==> src/rtl/crc_frame_serializer.sv <==
// crc_frame_serializer
//   Reads framed words {flag[1:0], payload, crc[3:0]} from the shared frame RAM
//   starting at BASE_ADDR and shifts each one out MSB-first with a generated
//   serial clock. The flag sequence is checked: 01 first, then 10 (middle) or
//   11 (last). The transfer stops after the last word or after MAX_WORDS words.
//
// Optional feature macro: CRC_CHECK_EN (adds crc_err and a CRC-4 check per word).
//
// Ports:
//   clk, rst     system clock (rising edge), asynchronous active-high reset
//   start        one-cycle pulse; accepted only while idle
//   rd_addr      registered RAM read address
//   rd_q         RAM read data, valid one cycle after rd_addr changes
//   ser_data     serial data, MSB first
//   ser_clk      serial clock; data is stable at its rising edge
//   data_oe      ser_data output enable
//   clk_oe       ser_clk output enable
//   busy         transfer in progress
//   done         one-cycle end-of-transfer pulse
//   frame_err    flag-sequence violation, sticky until the next accepted start
//   crc_err      (CRC_CHECK_EN only) CRC mismatch, sticky until the next start
//   word_cnt     words fully shifted in the current or last transfer
module crc_frame_serializer #(
  parameter int unsigned WORD_W    = 16,
  parameter int unsigned ADDR_W    = 5,
  parameter int unsigned BASE_ADDR = 0,
  parameter int unsigned MAX_WORDS = 14,
  parameter int unsigned CLK_DIV   = 4,
  parameter logic [4:0]  POLY      = 5'b10011
) (
  input  logic              clk,
  input  logic              rst,
  input  logic              start,
  output logic [ADDR_W-1:0] rd_addr,
  input  logic [WORD_W-1:0] rd_q,
  output logic              ser_data,
  output logic              ser_clk,
  output logic              data_oe,
  output logic              clk_oe,
  output logic              busy,
  output logic              done,
  output logic              frame_err,
`ifdef CRC_CHECK_EN
  output logic              crc_err,
`endif
  output logic [ADDR_W-1:0] word_cnt
);

  localparam int unsigned BIT_W = $clog2(WORD_W);
  localparam int unsigned DIV_W = (CLK_DIV > 2) ? $clog2(CLK_DIV) : 1;
  localparam int unsigned PAY_W = WORD_W - 6;

  typedef enum logic [2:0] {
    S_IDLE,
    S_FETCH,
    S_LOAD,
    S_SHIFT,
    S_NEXT,
    S_DONE
  } state_t;

  state_t              state_q, state_d;
  logic [ADDR_W-1:0]   rd_addr_q, rd_addr_d;
  logic [WORD_W-1:0]   shift_q, shift_d;
  logic [1:0]          flag_q, flag_d;
  logic [BIT_W-1:0]    bit_q, bit_d;
  logic [DIV_W-1:0]    div_q, div_d;
  logic [ADDR_W-1:0]   word_cnt_q, word_cnt_d;
  logic                frame_err_q, frame_err_d;
  logic                busy_q, busy_d;
  logic                done_q, done_d;
  logic                ser_data_q, ser_data_d;
  logic                ser_clk_q, ser_clk_d;
  logic                oe_q, oe_d;

  // Flag of the word currently presented by the RAM and whether it fits the sequence
  logic [1:0] rd_flag_c;
  logic       flag_ok_c;
  assign rd_flag_c = rd_q[WORD_W-1 -: 2];
  assign flag_ok_c = (word_cnt_q == '0) ? (rd_flag_c == 2'b01) : rd_flag_c[1];

`ifdef CRC_CHECK_EN
  logic crc_err_q, crc_err_d;
  logic crc_bad_c;

  // Remainder of {payload, 4'b0000} modulo POLY by long division
  function automatic logic [3:0] crc_rem(input logic [PAY_W-1:0] pay);
    logic [PAY_W+3:0] r;
    r = {pay, 4'b0000};
    for (int i = PAY_W + 3; i >= 4; i--) begin
      if (r[i]) r[i -: 5] = r[i -: 5] ^ POLY;
    end
    return r[3:0];
  endfunction

  assign crc_bad_c = (crc_rem(rd_q[WORD_W-3:4]) != rd_q[3:0]);
  assign crc_err   = crc_err_q;
`else
  logic unused_poly;
  assign unused_poly = ^POLY;
`endif

  // State and datapath registers
  always_ff @(posedge clk or posedge rst) begin
    if (rst) begin
      state_q     <= S_IDLE;
      rd_addr_q   <= ADDR_W'(BASE_ADDR);
      shift_q     <= '0;
      flag_q      <= '0;
      bit_q       <= '0;
      div_q       <= '0;
      word_cnt_q  <= '0;
      frame_err_q <= 1'b0;
      busy_q      <= 1'b0;
      done_q      <= 1'b0;
      ser_data_q  <= 1'b0;
      ser_clk_q   <= 1'b0;
      oe_q        <= 1'b0;
`ifdef CRC_CHECK_EN
      crc_err_q   <= 1'b0;
`endif
    end else begin
      state_q     <= state_d;
      rd_addr_q   <= rd_addr_d;
      shift_q     <= shift_d;
      flag_q      <= flag_d;
      bit_q       <= bit_d;
      div_q       <= div_d;
      word_cnt_q  <= word_cnt_d;
      frame_err_q <= frame_err_d;
      busy_q      <= busy_d;
      done_q      <= done_d;
      ser_data_q  <= ser_data_d;
      ser_clk_q   <= ser_clk_d;
      oe_q        <= oe_d;
`ifdef CRC_CHECK_EN
      crc_err_q   <= crc_err_d;
`endif
    end
  end

  // Next-state, datapath and output logic
  always_comb begin
    state_d     = state_q;
    rd_addr_d   = rd_addr_q;
    shift_d     = shift_q;
    flag_d      = flag_q;
    bit_d       = bit_q;
    div_d       = div_q;
    word_cnt_d  = word_cnt_q;
    frame_err_d = frame_err_q;
`ifdef CRC_CHECK_EN
    crc_err_d   = crc_err_q;
`endif

    case (state_q)
      S_IDLE: begin
        if (start) begin
          state_d     = S_FETCH;
          rd_addr_d   = ADDR_W'(BASE_ADDR);
          word_cnt_d  = '0;
          frame_err_d = 1'b0;
`ifdef CRC_CHECK_EN
          crc_err_d   = 1'b0;
`endif
        end
      end
      S_FETCH: state_d = S_LOAD;
      S_LOAD: begin
        shift_d = rd_q;
        flag_d  = rd_flag_c;
        bit_d   = '0;
        div_d   = '0;
`ifdef CRC_CHECK_EN
        if (crc_bad_c) crc_err_d = 1'b1;
`endif
        if (flag_ok_c) begin
          state_d = S_SHIFT;
        end else begin
          frame_err_d = 1'b1;
          state_d     = S_DONE;
        end
      end
      S_SHIFT: begin
        if (div_q == DIV_W'(CLK_DIV - 1)) begin
          div_d   = '0;
          shift_d = {shift_q[WORD_W-2:0], 1'b0};
          if (bit_q == BIT_W'(WORD_W - 1)) begin
            state_d = S_NEXT;
          end else begin
            bit_d = bit_q + BIT_W'(1);
          end
        end else begin
          div_d = div_q + DIV_W'(1);
        end
      end
      S_NEXT: begin
        word_cnt_d = word_cnt_q + ADDR_W'(1);
        if (flag_q == 2'b11 || (word_cnt_q + ADDR_W'(1)) == ADDR_W'(MAX_WORDS)) begin
          state_d = S_DONE;
        end else begin
          rd_addr_d = rd_addr_q + ADDR_W'(1);
          state_d   = S_FETCH;
        end
      end
      S_DONE:  state_d = S_IDLE;
      default: state_d = S_IDLE;
    endcase

    // Serial outputs are the registered image of the current shift state
    busy_d     = (state_d != S_IDLE);
    done_d     = (state_q == S_DONE);
    oe_d       = (state_q == S_SHIFT);
    ser_data_d = (state_q == S_SHIFT) && shift_q[WORD_W-1];
    ser_clk_d  = (state_q == S_SHIFT) && (div_q >= DIV_W'(CLK_DIV / 2));
  end

  assign rd_addr   = rd_addr_q;
  assign ser_data  = ser_data_q;
  assign ser_clk   = ser_clk_q;
  assign data_oe   = oe_q;
  assign clk_oe    = oe_q;
  assign busy      = busy_q;
  assign done      = done_q;
  assign frame_err = frame_err_q;
  assign word_cnt  = word_cnt_q;

endmodule

==> config.mk <==
export PLATFORM = asap7
export DESIGN_NAME = crc_frame_serializer
export DESIGN_NICKNAME = d
export VERILOG_FILES = /design/src/rtl/crc_frame_serializer.sv
export SDC_FILE = /design/constraint.sdc
export NUM_CORES = 1
export LEC_CHECK = 0
export BUFFER_PORTS_ARGS = -buffer_cell BUFx2_ASAP7_75t_R
export CAP_MARGIN = 30
export CORE_AREA = 1 1 11.9 12.1
export CORNER = TC
export DETAILED_ROUTE_END_ITERATION = 8
export DIE_AREA = 0 0 12.9 13.1
export GPL_TIMING_DRIVEN = 0
export PLACE_DENSITY_LB_ADDON = 0.05
export SLEW_MARGIN = 0
export SYNTH_ARGS = -nofsm -noshare
export SYNTH_HDL_FRONTEND = slang
export SYNTH_SLANG_ARGS = --single-unit
==> constraint.sdc <==
# times in ps, capacitances in fF
create_clock -name clk -period 240 [get_ports clk]
set_clock_uncertainty 15 [all_clocks]
set_input_delay 48 -clock clk [delete_from_list [all_inputs] [get_ports clk]]
set_output_delay 48 -clock clk [all_outputs]
set_load 5 [all_outputs]
==> impl_metrics.yaml <==
run_status:
  outcome: "finished with violations"
  violations: "negative setup slack"
timing:
  setup-violations-final: 26
  fmax_ghz: 3.88
  relSlewSlack: 0.615
  slew_violations: 0
  worst_pin_slew_ps: 123
  finalHoldViolCount: 0
  finalHoldWorstSlack_ps: 9.82
  rsz0062_at_grt: "true"
  period_share: 1.08
  setup-tns-final_ps: -304
  fin_crit_ps: 258
  worst_slack_ps: -18.0
cells_and_area:
  n_antenna_cell: 0
  area_growth_pct: 41.2
  nets: 396
  drive_gt1_frac: 0.447
synthesis:
  synthCells: 242
  synth-compound-area-share: 0.238
  synth_area_um2: 35.0
  yosysSeqAreaShare: 0.466
  synth_xor_area_frac: 0.00459
  synth_adder_area_share: 0
  ys_warn_count: 1
  synth_top_area_frac: 0.466
  async_flop_share: 1.00
  synth_common_cells: "DFFASRHQNx1, INVx1, OA211x2"
  synthSimpleGateAreaFrac: 0.194
  ys_top_cells_by_area: "DFFASRHQNx1, OA211x2, AOI21x1"
  ys.flop_type: "DFFASRHQNx1"
  ys_ff_latch: 43
  syn_area_per_cell_um2: 0.144
  synth_comb_area_leader: "compound AO/OA/AOI/OAI gates"
  yosys.area.top_type: "DFFASRHQNx1"
  yosysMostFrequentCell: "DFFASRHQNx1"
  netlist-cell-type-count: 39
die:
  die_h_um: 13.1
  placement_rows: 40
  dieWidth_um: 12.9
  design.die.area_um2: 169
  initial_core_util: 0.298
  core_um2: 117
  top_level_ports: 36
power:
  p_clk_frac: 0.101
  sw_frac_of_total: 0.395
  powerDensity_mw_per_mm2: 27000
  sequentialPowerShare: 0.278
  p_switching_mw: 0.527
  max-vdd-ir-drop_uv: 8000
  p_leak_nw: 40.9
  combPwrFrac: 0.622
  power.internal_mw: 0.807
setup_path:
  worstPathMaxFanout: 5
  required_ps: 265
  critPathKind: "reg2reg"
  start_kind: "flip-flop"
  cp_data_arrival_time_ps: 283
  crit_path_end_kind: "flip-flop"
clock_network:
  clkTransAtPathRegs_ps: 26
  insertion_delay_ps: 58
  cts.htree.levels: 2
  cts_inserted_buffers: 5
  cts_tree: "done"
  cts_sinks: 43
  cts_root_buf: "BUFx4"
  cts_buffer_depth: 2
routing:
  first_pass_iters: 3
  drt_iter0_drc: 25
  wire_per_inst_um: 1.74
  drc: 0
  avgViaCountPerCell: 5.97
  wl_um: 795
  vias: 2734
  antenna_left: 0
global_route:
  grt_pass1_wl_mm: 1.26
  grt_pass1_vias: 2554
  grt_max_degree: 26
  grt.overflow.total: 0
  track_usage: 0.0589
placed_design:
  hpwl_um: 540
  gp_congestion: 0.520
  numPortBuffers: 35
job:
  cap_violations: 0
min_path:
  hp-class: "in2reg"
## per-stage QoR
| step | power [mW] | utilization | cell area (um2) | instances | setup slack [ps] |
|---|---|---|---|---|---|
| finish | 1.33 | 0.421 | 49.4 | 458 | -18.0 |
| global route | 1.39 | 0.421 | 49.4 | 458 | -27.2 |
| CTS | 1.29 | 0.405 | 47.5 | 445 | -17.0 |
| detailed placement | 1.00 | 0.361 | 42.3 | 400 | -51.7 |
| global placement | 0.999 | 0.358 | 42.0 | 399 | -51.9 |
| floorplan | 0.898 | - | 37.1 | 284 | -22.6 |
## cell usage in the layout, fill, tap and decap left out, types with 6 or more instances in the layout
master,netlist,final
OAI21x1,7,7
AO21x1,12,11
OR4x1,16,16
AND3x1,8,8
AOI21x1,17,17
BUFx6f,2,19
INVx1,39,30
BUFx3,5,49
OA211x2,18,18
BUFx2,8,33
OR2x2,6,6
NOR2x1,7,6
OR3x1,8,8
TIEHIx1,1,43
OA21x2,6,6
DFFASRHQNx1,43,43
INVx2,0,8
## timing repair
item | 4_1_cts | 5_1_grt
gates cloned | 1 | 0
endpoints found under the hold margin | 10 | 0
gates resized for setup | 32 | 23
pin swaps | 24 | 13
hold buffers | 4 | 0
setup buffers | 32 | 14
setup endpoints to repair | 46 | 43
## power by group through the flow
stage               clock network [mW]  logic [mW]  registers (mW)
finish                           0.134       0.830           0.371
CTS                              0.140       0.779           0.367
detailed placement                   0       0.604           0.397
global placement                     0       0.601           0.398
global route                     0.144       0.869           0.376
floorplan                            0       0.509           0.388
## path summary, 6_finish.rpt
path / startpoint / end / slack, ps / depth (start not counted)
worst max-delay path: state_q[0]$_DFF_PP0_ / shift_q[13]$_DFFE_PP0P_ / -18 / 6
worst min-delay path: rd_q[0] / shift_q[0]$_DFFE_PP0P_ / 10 / 3
worst max register to register: state_q[0]$_DFF_PP0_ / shift_q[13]$_DFFE_PP0P_ / -18 / 6
worst min register to register: frame_err$_DFFE_PP0P_ / frame_err$_DFFE_PP0P_ / 41 / 1
max in group asynchronous: rst / shift_q[11]$_DFFE_PP0P_ / 117 / 4
min in group asynchronous: rst / rd_addr[4]$_DFFE_PP0P_ / 15 / 3
## layout make-up
class                           instances  area (um2)
Fill cell                             641        67.8
Sequential cell                        43        16.3
Multi-Input combinational cell        141        15.8
Timing Repair Buffer                   87        7.95
Tap cell                               80        2.33
Buffer                                 15        2.16
Inverter                               41        2.10
Tie cell                               43        1.88
Clock buffer                            8       0.860
## registers in the layout (all words and copies together) (netlist names)
name and cells:
busy 1, word_cnt 5, shift_q 16, frame_err 1, flag_q 2, ser_clk 1, clk_oe 1, div_q 2
rd_addr 5, ser_data 1, done 1, state_q 3, bit_q 4
## layer usage
layer,global-route usage,wire length (um)
M7,0,0
M3,0.111,373
M6,0,0
M5,0.0209,30
M2,0.142,356
M4,0.0159,35
## critical path: stages (launching register included)
cell and delay (ps):
DFFASRHQNx1 69, BUFx3 26, BUFx6f 20, BUFx3 22
OR4x1 36, OA211x2 39, AOI21x1 13
## cell families after synthesis
family	after synthesis
buf+inv	57
flops	43
xor+xnor	1
other cells	1
compound gates	71
simple gates	69
(Power assumes the default switching activity.)
